**config.mk**
```make
export PLATFORM = asap7
export DESIGN_NAME = serial_sub_ctrl
export DESIGN_NICKNAME = d
export VERILOG_FILES = /design/src/rtl/serial_sub_ctrl_pkg.sv /design/src/rtl/serial_sub_bit.sv /design/src/rtl/serial_sub_ctrl.sv
export SDC_FILE = /design/constraint.sdc
export NUM_CORES = 1
export LEC_CHECK = 0
export ABC_CLOCK_PERIOD_IN_PS = 450
export BUFFER_PORTS_ARGS = -buffer_cell BUFx2_ASAP7_75t_R
export CAP_MARGIN = 40
export CORE_ASPECT_RATIO = 1.2
export CORE_MARGIN = 1.2
export CORE_UTILIZATION = 41
export CORNER = WC
export CTS_BUF_LIST = BUFx4_ASAP7_75t_R BUFx8_ASAP7_75t_R
export DETAILED_ROUTE_END_ITERATION = 6
export PLACE_DENSITY = 0.7
export REMOVE_ABC_BUFFERS = 1
export SYNTH_ARGS = -nofsm -noshare
export SYNTH_HDL_FRONTEND = slang
export SYNTH_SLANG_ARGS = --single-unit
```
**constraint.sdc**
```tcl
# times in ps, capacitances in fF
create_clock -name clk -period 450 [get_ports clk]
set_input_delay 22.5 -clock clk [delete_from_list [all_inputs] [get_ports clk]]
set_output_delay 22.5 -clock clk [all_outputs]
set_load 2 [all_outputs]
```
**src/rtl/serial_sub_ctrl_pkg.sv**
```systemverilog
// ---------------------------------------------------------------------------
// serial_sub_ctrl_pkg
//   Shared definitions for the bit-serial subtract controller.
//   Contents:
//     state_e : FSM state encoding (IDLE/RUN/DONE). The fourth code, S_BAD,
//               is unreachable in normal operation and decodes back to IDLE.
// ---------------------------------------------------------------------------
package serial_sub_ctrl_pkg;

   typedef enum logic [1:0] {
      S_IDLE = 2'd0,
      S_RUN  = 2'd1,
      S_DONE = 2'd2,
      S_BAD  = 2'd3
   } state_e;

endpackage : serial_sub_ctrl_pkg

```
**src/rtl/serial_sub_bit.sv**
```systemverilog
// ---------------------------------------------------------------------------
// serial_sub_bit
//   Combinational 1-bit full subtractor: computes a - b - bin for one bit.
//   Ports:
//     a    in  1  minuend bit
//     b    in  1  subtrahend bit
//     bin  in  1  borrow in
//     diff out 1  difference bit
//     bout out 1  borrow out
// ---------------------------------------------------------------------------
module serial_sub_bit (
   input  logic a,
   input  logic b,
   input  logic bin,
   output logic diff,
   output logic bout
);

   always_comb begin
      diff = a ^ b ^ bin;
      // Borrow when b exceeds a outright, or when a==b and a borrow is pending.
      bout = (~a & b) | (~(a ^ b) & bin);
   end

endmodule : serial_sub_bit

```
**src/rtl/serial_sub_ctrl.sv**
```systemverilog
// ---------------------------------------------------------------------------
// serial_sub_ctrl
//   Bit-serial subtract controller. Runs one serial_sub_bit cell over a
//   WIDTH-bit operand pair, LSB first, one bit per clock, computing
//   diff = a - b - bin.
//   Handshake: start is sampled only in IDLE; a/b/bin are captured on that
//   edge. busy is high throughout RUN; done pulses for one cycle when
//   diff/bout hold the finished result. start in RUN/DONE is dropped.
//   Ports:
//     clk    in   1      clock, rising edge
//     rst_n  in   1      asynchronous active-low reset
//     start  in   1      request
//     a      in   WIDTH  minuend
//     b      in   WIDTH  subtrahend
//     bin    in   1      initial borrow-in
//     busy   out  1      high while in RUN
//     done   out  1      one-cycle result-valid pulse
//     diff   out  WIDTH  result register (partial values visible during RUN)
//     bout   out  1      final borrow-out (1 => a < b + bin, unsigned)
//   Internal state_q holds the FSM state for observation.
// ---------------------------------------------------------------------------
module serial_sub_ctrl
   import serial_sub_ctrl_pkg::*;
#(
   parameter int WIDTH = 8
) (
   input  logic             clk,
   input  logic             rst_n,
   input  logic             start,
   input  logic [WIDTH-1:0] a,
   input  logic [WIDTH-1:0] b,
   input  logic             bin,
   output logic             busy,
   output logic             done,
   output logic [WIDTH-1:0] diff,
   output logic             bout
);

   localparam int CNT_W = (WIDTH > 1) ? $clog2(WIDTH) : 1;
   // Terminal count is compared explicitly so non-power-of-2 widths work.
   localparam logic [CNT_W-1:0] CNT_LAST = CNT_W'(WIDTH - 1);

   state_e             state_q, state_d;
   logic [CNT_W-1:0]   cnt_q,   cnt_d;
   logic [WIDTH-1:0]   a_sh_q,  a_sh_d;
   logic [WIDTH-1:0]   b_sh_q,  b_sh_d;
   logic               br_q,    br_d;
   logic [WIDTH-1:0]   diff_q,  diff_d;
   logic               bout_q,  bout_d;

   logic               cell_d;
   logic               cell_bo;

   serial_sub_bit u_bit (
      .a    (a_sh_q[0]),
      .b    (b_sh_q[0]),
      .bin  (br_q),
      .diff (cell_d),
      .bout (cell_bo)
   );

   always_ff @(posedge clk or negedge rst_n) begin
      if (!rst_n) begin
         state_q <= S_IDLE;
         cnt_q   <= '0;
         a_sh_q  <= '0;
         b_sh_q  <= '0;
         br_q    <= 1'b0;
         diff_q  <= '0;
         bout_q  <= 1'b0;
      end else begin
         state_q <= state_d;
         cnt_q   <= cnt_d;
         a_sh_q  <= a_sh_d;
         b_sh_q  <= b_sh_d;
         br_q    <= br_d;
         diff_q  <= diff_d;
         bout_q  <= bout_d;
      end
   end

   always_comb begin
      state_d = state_q;
      cnt_d   = cnt_q;
      a_sh_d  = a_sh_q;
      b_sh_d  = b_sh_q;
      br_d    = br_q;
      diff_d  = diff_q;
      bout_d  = bout_q;

      case (state_q)
         S_IDLE: begin
            if (start) begin
               state_d = S_RUN;
               a_sh_d  = a;
               b_sh_d  = b;
               br_d    = bin;
               cnt_d   = '0;
            end
         end

         S_RUN: begin
            // Result bits enter at the MSB so after WIDTH shifts bit 0 of
            // the operands has landed in diff[0].
            diff_d = {cell_d, diff_q[WIDTH-1:1]};
            a_sh_d = a_sh_q >> 1;
            b_sh_d = b_sh_q >> 1;
            br_d   = cell_bo;
            cnt_d  = cnt_q + CNT_W'(1);
            if (cnt_q == CNT_LAST) begin
               state_d = S_DONE;
               bout_d  = cell_bo;
            end
         end

         S_DONE: begin
            state_d = S_IDLE;
         end

         default: begin
            state_d = S_IDLE;
         end
      endcase
   end

   // Outputs decode registered state only; no input reaches them combinationally.
   assign busy = (state_q == S_RUN);
   assign done = (state_q == S_DONE);
   assign diff = diff_q;
   assign bout = bout_q;

endmodule : serial_sub_ctrl

```
After elaboration in Yosys (flattened, before gate mapping)
Index checks and enable logic that the tools add are counted.
W data, S select, Z words.
{"block": "word_totals", "register_bits": 31, "input_bits": 20, "out_inout_bits": 11}
{"block": "classes", "addsub": 1, "n_eq_ne": 5, "mux": 11, "bitwise": 7, "reduce_logical": 5}
{"op": "$pmux W8 S2", "n": 2}
{"op": "$mux W8", "n": 2}
{"op": "$pmux W3 S2", "n": 1}
{"op": "$reduce_and A2 Y1", "n": 3}
{"op": "$mux W2", "n": 2}
{"op": "$pmux W2 S2", "n": 1}
{"op": "$add A3 B1 Y3 const B", "n": 1}
{"op": "$eq A3 B3 Y1 const B", "n": 1}
{"op": "$mux W3", "n": 1}
{"op": "$and A1 B1 Y1", "n": 2}
{"op": "$eq A2 B1 Y1 const B", "n": 1}
{"op": "$eq A2 B2 Y1 const B", "n": 1}
{"op": "$logic_not A2 Y1", "n": 1}
{"op": "$ne A2 B1 Y1 const B", "n": 1}
{"op": "$ne A2 B2 Y1 const B", "n": 1}
{"op": "$not A1 Y1", "n": 2}
{"op": "$pmux W1 S2", "n": 1}
{"op": "$reduce_bool A2 Y1", "n": 1}
{"op": "$xor A1 B1 Y1", "n": 2}
{"op": "$mux W1", "n": 1}
{"op": "$or A1 B1 Y1", "n": 1}

Longest topological paths before layout
Gate-level depths: netlist (run 1).
{"block": "logic_depth", "depth_word": 5, "depth_mapped": 7, "ltp_nobuf": 5}

By module
From an unflattened synthesis (run 1), not the netlist that was laid out.
{"block": "unflattened", "hier_cells": 166, "hier_area_um2": 23.838}
{"mod": "serial_sub_ctrl", "instances": 1, "cells_per_inst": 163, "area_each_um2": 23.488, "seq_area_each_um2": 11.751}
{"mod": "serial_sub_bit", "instances": 1, "cells_per_inst": 3, "area_each_um2": 0.350, "seq_area_each_um2": 0.000}

Least setup slack after synthesis (run 1)
Ideal clock, no wire load.
{"block": "synth_path", "path_type": "reg-to-reg", "startpoint": "register state_q[0]", "endpoint": "register a_sh_q[0]", "arrival_ps": 299.8, "setup_slack_ps": 112.6, "stages_incl_launch_ff": 6, "synth_period_minus_slack_ps": 337.4, "cell_sequence": "DFFASRHQNx1 BUFx12f BUFx2 OR3x1 OA211x2 AOI21x1"}
{"block": "synth_via", "elab_chain_len": 3}
{"element": "from (decl)", "line_no": "serial_sub_ctrl.sv:43", "source": "state_e state_q, state_d;"}
{"element": "from (signal assigned)", "line_no": "serial_sub_ctrl.sv:72", "source": "state_q <= state_d;"}
{"element": "$eq A2 B1 Y1 / $logic_not A2 Y1 (equally long branches)", "line_no": "serial_sub_ctrl.sv:91", "source": "case (state_q)"}
{"element": "$reduce_bool A2 Y1 (no line) / $ne A2 B2 Y1 (equally long branches)"}
{"element": "$reduce_and A2 Y1 (no line)"}
{"element": "to (signal assigned)", "line_no": "serial_sub_ctrl.sv:74", "source": "a_sh_q <= a_sh_d;"}
{"element": "to (decl)", "line_no": "serial_sub_ctrl.sv:45", "source": "logic [WIDTH-1:0] a_sh_q, a_sh_d;"}
Several ways; a longest one is shown, not always the timed one.
A chain may end at the register's enable or synchronous reset.

Worst setup path after layout (run 1)
{"block": "layout_path", "startpoint": "register state_q[1]", "endpoint": "output port busy"}
{"block": "layout_via", "elab_chain_len": 1}
{"element": "$eq A2 B1 Y1", "line_no": "serial_sub_ctrl.sv:127", "source": "assign busy = (state_q == S_RUN);"}
{"element": "to (decl)", "line_no": "serial_sub_ctrl.sv:33", "source": "output logic busy,"}
Every way passes these cells.

==> qor.yml, run 1 <==
floorplanning:
  core_um2: 55.55
  placementRows: 30
  die_h_um: 10.72
  die_width_um: 9.330
  start_util_pct: 42.55
  ios: 31
  die_area_um2: 99.98
synth:
  synth.distinct_cells: 25
  synthCells: 162
  syn_area_um2: 23.63
  synth_top_area_share_pct: 49.72
  synth_seq_cells: 31
  syn_area_per_cell_um2: 0.1459
  synth-seq-area-share_pct: 49.72
  yosysTopAreaCell: "DFFASRHQNx1"
  yosys_warnings: 1
  synthTopCellsByArea: "DFFASRHQNx1 (50%), OR3x1 (7.8%), AOI21x1 (6.9%), OA211x2 (6.9%), INVx1 (5.4%)"
cells_and_area:
  layout.nets: 254
  drive_gt1_share_pct: 36.32
  final_cell_mix: "BUFx2 (45), DFFASRHQNx1 (31), TIEHIx1 (31), INVx1 (29), OR3x1 (21)"
  stdcell_area_um2: 29.42
  num_antenna_cells: 0
  syn2layout_area_growth_pct: 24.49
  final_common_cell: "BUFx2"
  multi_input_area_um2: 8.938
  seqCellArea_um2: 11.75
  nFillCells: 301
global_route:
  grt_max_degree: 32
  grt_usage_pct: 5.769
  grt-ovfl-total: 0
  grt_pass1_wl_um: 737
  grt_pass1_vias: 1627
run_status:
  status: "complete, no violations"
clock_network:
  cts_buffers: 5
  clkSinkCount: 31
  clock_latency_ps: 78
  clk_path_buf_depth: 2
  htreeDepth: 2
  postCtsHoldBufs: 9
  clk_pin_slew_ps: 30
  cts_tree: "built"
  postCtsSetupRepairBufs: 0
  cts-root-buf: "BUFx4"
  cts_resized: 0
hold_path:
  min_from: "b[4]"
  hold_path_class: "primary input to register"
place:
  hpwlAfterDp_um: 314
  place.gp.congestion: 0.4955
  portBuffers: 30
  postPlaceCellArea_um2: 27.92
worst_setup_path:
  crit_arrival_ps: 392
  critPathLaunch: "state_q[1]$_DFFE_PN0P_"
  worstSetupEndpointType: "output port"
  cp_slowest_cell: "DFFASRHQNx1"
  crit_family: "flip-flops"
  path_class: "register to output port"
  timing.rr.start: "state_q[1]$_DFFE_PN0P_"
  cp_max_fo: 23
  required_ps: 428
  start_kind: "register"
  cpPeakStageDelay_ps: 149
  crit_chain: "NAND2x2 -> INVx3 -> BUFx2"
  cp_num_buf_inv: 2
drt:
  drtAntennaViolNets: 0
  vias: 1674
  wl_per_cell_um: 1.490
  viasPerCell: 5.694
  drt-total-wl_um: 438
  post-route-drc-count: 0
  dr.pass1.iters: 2
  drtIter0Drc: 25
timing:
  hold_violations: 0
  clock_skew_ps: 4.949
  fin_crit_ps: 414.9
  tns_ps: 0
  rsz0062_at_grt: "false"
  fin_crit_sh_pct: 92.21
  max_freq_mhz: 2410
  slew_headroom_pct: 36.10
  worst_slew_pin_slew_ps: 204.5
  setup_viol: 0
  report.final.slew_viol_count: 0
power:
  ir_drop_mv: 2.864
  power_density_mw_per_mm2: 12470
  total_power_uw: 367.0
  leakagePower_nw: 246.9
job:
  timing.max_cap.violations: 0
[routing by layer]
metal	wire, um	vias up	part of all wire [%]	track usage, %
M1	-	645	-	-
M5	14	0	3.2	1.803
M6	0	0	0	0
M3	216	81	49	11.54
M4	35	21	8.0	2.321
M2	171	927	39	12.51
M7	0	-	0	0
[cell families (layout without fill, tap and decap cells)]
| group | Yosys count | count (layout) | synth area share, % |
|---|---|---|---|
| other | 1 | 31 | 0.1851 |
| AO/OA/AOI/OAI | 51 | 51 | 23.57 |
| flip-flops | 31 | 31 | 49.72 |
| AND/OR/NAND/NOR | 35 | 35 | 13.39 |
| buffers and inverters | 43 | 85 | 12.28 |
| adder cells (fa/ha/maj) | 1 | 1 | 0.8637 |
[synth_stat cells, drive strengths merged]
cell type	number
AND2	2
AND3	3
AND4	1
AO21	7
AOI21	14
BUF	11
DFFASRHQN	31
FA	1
INV	32
NAND2	3
NOR2	3
OA21	12
OA211	14
OAI21	4
OR3	21
OR4	2
TIEHI	1
[final timing paths]
check                      slack [ps]  depth (start not counted)                     to
max reg2reg                        66                          4  b_sh_q[0]$_DFFE_PN0P_
max in group asynchronous         403                          2  a_sh_q[7]$_DFFE_PN0P_
min in group asynchronous           4                          2  b_sh_q[1]$_DFFE_PN0P_
min reg2reg                        82                          1  a_sh_q[6]$_DFFE_PN0P_
min                               0.2                          4  b_sh_q[4]$_DFFE_PN0P_
max                                35                          3                   busy
[tightest hold or removal path, cell delays in order]
cell     delay [ps]
BUFx2            23
INVx1            10
OA211x2          36
AOI21x1          11
[where the power goes]
part | switching [mW] | total (mW) | internal [mW]
combinational | 0.0895 | 0.189 | 0.0994
sequential | 0.0239 | 0.135 | 0.111
clock | 0.0210 | 0.0433 | 0.0222
total | 0.134 | 0.367 | 0.232
[flip-flops by register name (all words and copies together) (netlist names)]
register,count
bout,1
cnt_q,3
b_sh_q,8
state_q,2
a_sh_q,8
br_q,1
diff,8
[per-stage QoR]
step	instances	setup slack [ps]	hold slack, ps	util [%]
5_1_grt	294	21.89	1.022	52.97
4_1_cts	293	36.00	0.2549	52.83
6_report	294	35.08	0.1703	52.97
2_1_floorplan	181	-8.707	-5.748	-
3_5_place_dp	276	68.90	72.48	50.26
3_3_place_gp	276	75.46	71.74	50.26
[cell type report]
type | instances | share of cell area (%)
sequential | 31 | 39.94
clock buffer | 7 | 2.428
multi-input combinational | 87 | 30.38
timing repair buffer | 45 | 11.15
clock inverter | 1 | 0.1982
tap | 60 | 5.946
inverter | 32 | 5.352
tie | 31 | 4.609
No activity file was read; power rests on OpenSTA's default activity.
==> run 2: changes to the inputs <==
--- a/config.mk
+++ b/config.mk
@@ -12,7 +12,6 @@
 export CORE_MARGIN = 1.2
 export CORE_UTILIZATION = 41
 export CORNER = WC
-export CTS_BUF_LIST = BUFx4_ASAP7_75t_R BUFx8_ASAP7_75t_R
 export DETAILED_ROUTE_END_ITERATION = 6
 export PLACE_DENSITY = 0.7
 export REMOVE_ABC_BUFFERS = 1
==> qor.yml, run 2 (synthesized netlist as in run 1, its figures left out) <==
run_status:
  status: "complete, no violations"
worst_setup_path:
  crit_arrival_ps: 394
  crit_chain: "NAND2x2 -> INVx3 -> BUFx2"
  worstSetupEndpointType: "output port"
  required_ps: 428
  path_class: "register to output port"
  start_kind: "register"
  cp_slowest_cell: "DFFASRHQNx1"
  cp_max_fo: 23
  cpPeakStageDelay_ps: 154
global_route:
  m3_usage_pct: 11.60
  grt_pass1_vias: 1638
  grt_pass1_wl_um: 742
  grt-ovfl-total: 0
  grt_max_degree: 32
  grt.busiest_layer: "M2"
  grt_usage_pct: 5.769
  gr-usage-m4_pct: 2.321
  use_m2_pct: 12.66
cells_and_area:
  final_common_cell: "BUFx2"
  final_cell_mix: "BUFx2 (59), DFFASRHQNx1 (31), TIEHIx1 (31), INVx1 (29), OR3x1 (21)"
  num_antenna_cells: 0
  layout.nets: 261
  nFillCells: 310
  fin_cells: 301
  drive_gt1_share_pct: 38.17
  syn2layout_area_growth_pct: 26.40
drt:
  drtAntennaViolNets: 0
  drtIter0Drc: 17
  dr.pass1.iters: 3
  wl_per_cell_um: 1.465
  post-route-drc-count: 0
  viasPerCell: 5.581
  vias: 1680
  drt-total-wl_um: 441
timing:
  fin_crit_ps: 417.0
  report.final.slew_viol_count: 0
  slew_headroom_pct: 36.14
  setup_viol: 0
  max_freq_mhz: 2398
  fin_ws_ps: 33.04
  clock_skew_ps: 7.258
  fin_crit_sh_pct: 92.66
  worst_slew_pin_slew_ps: 204.4
  hold_violations: 0
  rsz0062_at_grt: "false"
job:
  timing.max_cap.violations: 0
floorplanning:
  ios: 31
  die_width_um: 9.330
  start_util_pct: 42.55
  die_h_um: 10.72
  placementRows: 30
  die_area_um2: 99.98
  core_um2: 55.55
clock_network:
  cts_tree: "built"
  cts-root-buf: "BUFx2"
  htreeDepth: 2
  clkSinkCount: 31
  cts_buffers: 5
  clock_latency_ps: 74
  clk_path_buf_depth: 2
  clk_pin_slew_ps: 46
place:
  place.gp.congestion: 0.4955
  portBuffers: 30
  hpwlAfterDp_um: 314
  placed_cells: 276
  dp_slack_ps: 68.90
hold_path:
  hold_path_class: "primary input to asynchronous set/reset pin"
power:
  power_density_mw_per_mm2: 12200
  leakagePower_nw: 252.1
  ir_drop_mv: 2.797
-- run 2: changes by cell type in the layout (fill, tap and decap cells not counted), sizes merged --
cell  before  now
BUF       52   60
INV       33   32
-- run 2: layout make-up --
type                    count  area, um^2  area share, %
repair buffers             52       3.791          12.69
clock buffers               8      0.7144          2.391
flip-flops and latches     31       11.75          39.34
inverters                  32       1.575          5.271
multi-input cells          87       8.938          29.92
well taps                  60       1.750          5.857
tie cells                  31       1.356          4.539
-- run 2: final timing paths --
check                                       startpoint               endpoint  slack, ps  depth (start not counted)
worst max-delay path            state_q[1]$_DFFE_PN0P_                   busy         33                          3
worst min-delay path                             rst_n  b_sh_q[1]$_DFFE_PN0P_          1                          2
worst max register to register  state_q[1]$_DFFE_PN0P_  b_sh_q[0]$_DFFE_PN0P_         60                          4
worst min register to register   a_sh_q[6]$_DFFE_PN0P_  a_sh_q[6]$_DFFE_PN0P_         82                          1
max in group asynchronous                        rst_n  b_sh_q[0]$_DFFE_PN0P_        399                          2
min in group clk                                 start  a_sh_q[7]$_DFFE_PN0P_          5                          3
-- run 2: per-stage QoR --
step | util (%) | hold slack [ps] | area [um^2] | TNS (ps) | total power [mW]
finish | 53.78 | 1.432 | 29.87 | 0 | 0.3646
global route | 53.78 | 2.220 | 29.87 | 0 | 0.3809
CTS | 53.25 | 0.4742 | 29.58 | 0 | 0.3660
detailed placement | 50.26 | 72.48 | 27.92 | 0 | 0.3256
global placement | 50.26 | 71.74 | 27.92 | 0 | 0.3226
floorplan | - | -5.748 | 23.62 | -8.707 | 0.2898
-- run 2: where the power goes --
| part | leakage [nW] | internal (mW) | total, mW | switching, mW |
|---|---|---|---|---|
| registers | 75.5 | 0.110 | 0.134 | 0.0240 |
| logic | 166 | 0.100 | 0.190 | 0.0896 |
| clock network | 10.8 | 0.0195 | 0.0405 | 0.0210 |
| total | 252 | 0.230 | 0.365 | 0.135 |
-- run 2: critical path: cells and delay by family (launching register included) --
| family | cells | cell delay (ps) |
|---|---|---|
| AND/OR/NAND/NOR | 1 | 61 |
| flip-flops | 1 | 154 |
| buffers and inverters | 2 | 102 |
-- run 2: timing repair --
| item | CTS | global route |
|---|---|---|
| endpoints found under the hold margin | 43 | 4 |
| hold buffers | 13 | 4 |
| setup buffers | 0 | 0 |
| gates resized for setup | 0 | 0 |
-- run 2: metal layers --
layer  vias to the layer above  wire length [um]
M1                         659                 -
M2                         922               171
M3                          80               220
M4                          19                37
M5                           0                12
M6                           0                 0
M7                           -                 0
==> run 3: changes to the inputs <==
--- a/config.mk
+++ b/config.mk
@@ -8,13 +8,15 @@
 export ABC_CLOCK_PERIOD_IN_PS = 450
 export BUFFER_PORTS_ARGS = -buffer_cell BUFx2_ASAP7_75t_R
 export CAP_MARGIN = 40
-export CORE_ASPECT_RATIO = 1.2
 export CORE_MARGIN = 1.2
 export CORE_UTILIZATION = 41
 export CORNER = WC
+export CTS_CLUSTER_SIZE = 28
 export DETAILED_ROUTE_END_ITERATION = 6
 export PLACE_DENSITY = 0.7
 export REMOVE_ABC_BUFFERS = 1
 export SYNTH_ARGS = -nofsm -noshare
 export SYNTH_HDL_FRONTEND = slang
+export SYNTH_HIERARCHICAL = 1
+export SYNTH_MINIMUM_KEEP_SIZE = 0
 export SYNTH_SLANG_ARGS = --single-unit
==> qor.yml, run 3 <==
run_status:
  status: "complete, no violations"
timing:
  worst_slew_pin_slew_ps: 206.7
  tns_ps: 0
  fin_crit_ps: 408.1
  slew_headroom_pct: 35.40
  hold_violations: 0
  report.final.slew_viol_count: 0
  setup_viol: 0
  holdWs_ps: 1.692
  max_freq_mhz: 2450
  clock_skew_ps: 6.077
  rsz0062_at_grt: "false"
  fin_crit_sh_pct: 90.69
drt:
  drtAntennaViolNets: 0
  viasPerCell: 5.836
  dr.pass1.iters: 3
  drtIter0Drc: 66
  wl_per_cell_um: 1.477
  vias: 1675
  post-route-drc-count: 0
  drt-total-wl_um: 424
synth:
  synth_top_area_share_pct: 49.30
  synthCells: 166
  syn_area_per_cell_um2: 0.1436
  syn_area_um2: 23.84
  yosysMostFrequentCell: "DFFASRHQNx1"
  yosys_warnings: 33
  synth-seq-area-share_pct: 49.30
  synthArstFlopShare_pct: 100.0
  synth.distinct_cells: 22
  yosysTopAreaCell: "DFFASRHQNx1"
  synth_seq_cells: 31
  synth_flop_cell: "DFFASRHQNx1"
  synthTopCellsByArea: "DFFASRHQNx1 (49%), OR3x1 (8.4%), AOI21x1 (6.9%), OA211x2 (6.9%), OA21x2 (6.4%)"
  ys_top_cells_by_count: "DFFASRHQNx1 (31), INVx1 (29), OR3x1 (23), OA21x2 (15)"
power:
  p_comb_share_pct: 54.1
  swShare_pct: 37.52
  total_power_uw: 354.6
  leakagePower_nw: 240.4
  p_seq_share_pct: 37.5
  p_sw_uw: 133.1
  power_density_mw_per_mm2: 12230
  clkPwrFrac_pct: 8.4
  ir_drop_mv: 2.311
  internal_power_uw: 221.3
worst_setup_path:
  required_ps: 428
  start_kind: "register"
  crit_chain: "NAND2x2 -> INVx4 -> BUFx2"
  cp_slowest_cell: "DFFASRHQNx1"
  worstSetupEndpointType: "output port"
  cp_num_buf_inv: 2
  path_class: "register to output port"
  cpPeakStageDelay_ps: 149
  cp_max_fo: 23
  crit_family: "flip-flops"
  crit_arrival_ps: 386
floorplanning:
  ios: 31
  start_util_pct: 43.25
  die_area_um2: 100.5
  die_width_um: 10.03
  core_um2: 55.11
  placementRows: 27
  die_h_um: 10.03
global_route:
  grt-ovfl-total: 0
  grt_max_degree: 32
  grt_pass1_vias: 1583
  grt_usage_pct: 5.620
  grt_pass1_wl_um: 718
cells_and_area:
  layout.nets: 255
  final_common_cell: "BUFx2"
  stdcell_area_um2: 28.99
  final_cell_mix: "BUFx2 (47), DFFASRHQNx1 (31), TIEHIx1 (31), INVx1 (29), OR3x1 (23)"
  drive_gt1_share_pct: 36.05
  num_antenna_cells: 0
  syn2layout_area_growth_pct: 21.59
  utilization_pct: 52.59
clock_network:
  cts_tree: "built"
  cts_resized: 0
  clk_path_buf_depth: 2
  clk_pin_slew_ps: 41
  htreeDepth: 2
  clock_latency_ps: 73
  cts_buffers: 5
  clkSinkCount: 31
  cts-root-buf: "BUFx2"
place:
  hpwlAfterDp_um: 297.7
  postPlaceCellArea_um2: 27.82
  portBuffers: 30
  place.gp.congestion: 0.4962
hold_path:
  hold_path_class: "primary input to register"
job:
  timing.max_cap.violations: 0
==> run 3: cell types whose count changed after synthesis, moves of 2 or more <==
cell	previous run	this run
OA21x2	12	15
BUFx4f	2	0
INVx3	1	3
OR3x1	21	23
==> run 3: metrics by stage <==
stage | cells | worst slack (ps)
6_report | 287 | 41.91
5_1_grt | 287 | 23.93
4_1_cts | 282 | 38.82
3_5_place_dp | 271 | 62.01
3_3_place_gp | 271 | 72.86
2_1_floorplan | 185 | -17.77
==> run 3: metal layers <==
metal  GRT usage (%)  routed length, um  vias to the layer above
M3             10.73                201                       93
M4             2.679                 42                       18
M6                 0                  0                        0
M7                 0                  0                        -
M5             2.023                 19                        0
M2             12.15                161                      916
M1                 -                  -                      648
==> run 3: final timing paths <==
kind                                              from               endpoint  slack [ps]  cells past startpoint
worst min register to register   a_sh_q[1]$_DFFE_PN0P_  a_sh_q[1]$_DFFE_PN0P_          82                      1
worst min-delay path                              b[0]  b_sh_q[0]$_DFFE_PN0P_           2                      4
min in group asynchronous                        rst_n    diff[6]$_DFFE_PN0P_           3                      2
worst max register to register  state_q[1]$_DFFE_PN0P_  b_sh_q[2]$_DFFE_PN0P_          58                      4
max in group asynchronous                        rst_n   cnt_q[2]$_DFFE_PN0P_         396                      2
worst max-delay path            state_q[1]$_DFFE_PN0P_                   busy          42                      3
==> run 3: power groups by stage <==
stage | Clock [mW] | Combinational [mW] | Sequential, mW
2_1_floorplan | 0 | 0.157 | 0.136
3_3_place_gp | 0 | 0.190 | 0.134
3_5_place_dp | 0 | 0.193 | 0.135
4_1_cts | 0.0302 | 0.193 | 0.133
5_1_grt | 0.0325 | 0.204 | 0.135
6_report | 0.0297 | 0.192 | 0.133
==> run 3: logic make-up after synthesis <==
group,share of synthesized area [%]
AO/OA/AOI/OAI,24.28
buffers and inverters,12.23
AND/OR/NAND/NOR,13.15
flip-flops,49.30
adder cells (fa/ha/maj),0.8563
other,0.1835
==> run 3: area by class of cell <==
cell class	count	area (um^2)
Multi-Input combinational cell	89	9.127
Clock buffer	6	0.4374
Timing Repair Buffer	42	3.076
Inverter	34	1.662
Tie cell	31	1.356
Tap cell	54	1.575
Fill cell	342	26.13
Sequential cell	31	11.75
==> run 3: worst min-delay path, delay by kind of cell <==
family,cells,cell delay [ps]
AOI/OAI and AO/OA,2,47
buffers and inverters,2,33
==> run 3: timing repair <==
action / CTS / global route
setup buffers: 0 / 0
hold buffers: 5 / 5
endpoints found under the hold margin: 35 / 5
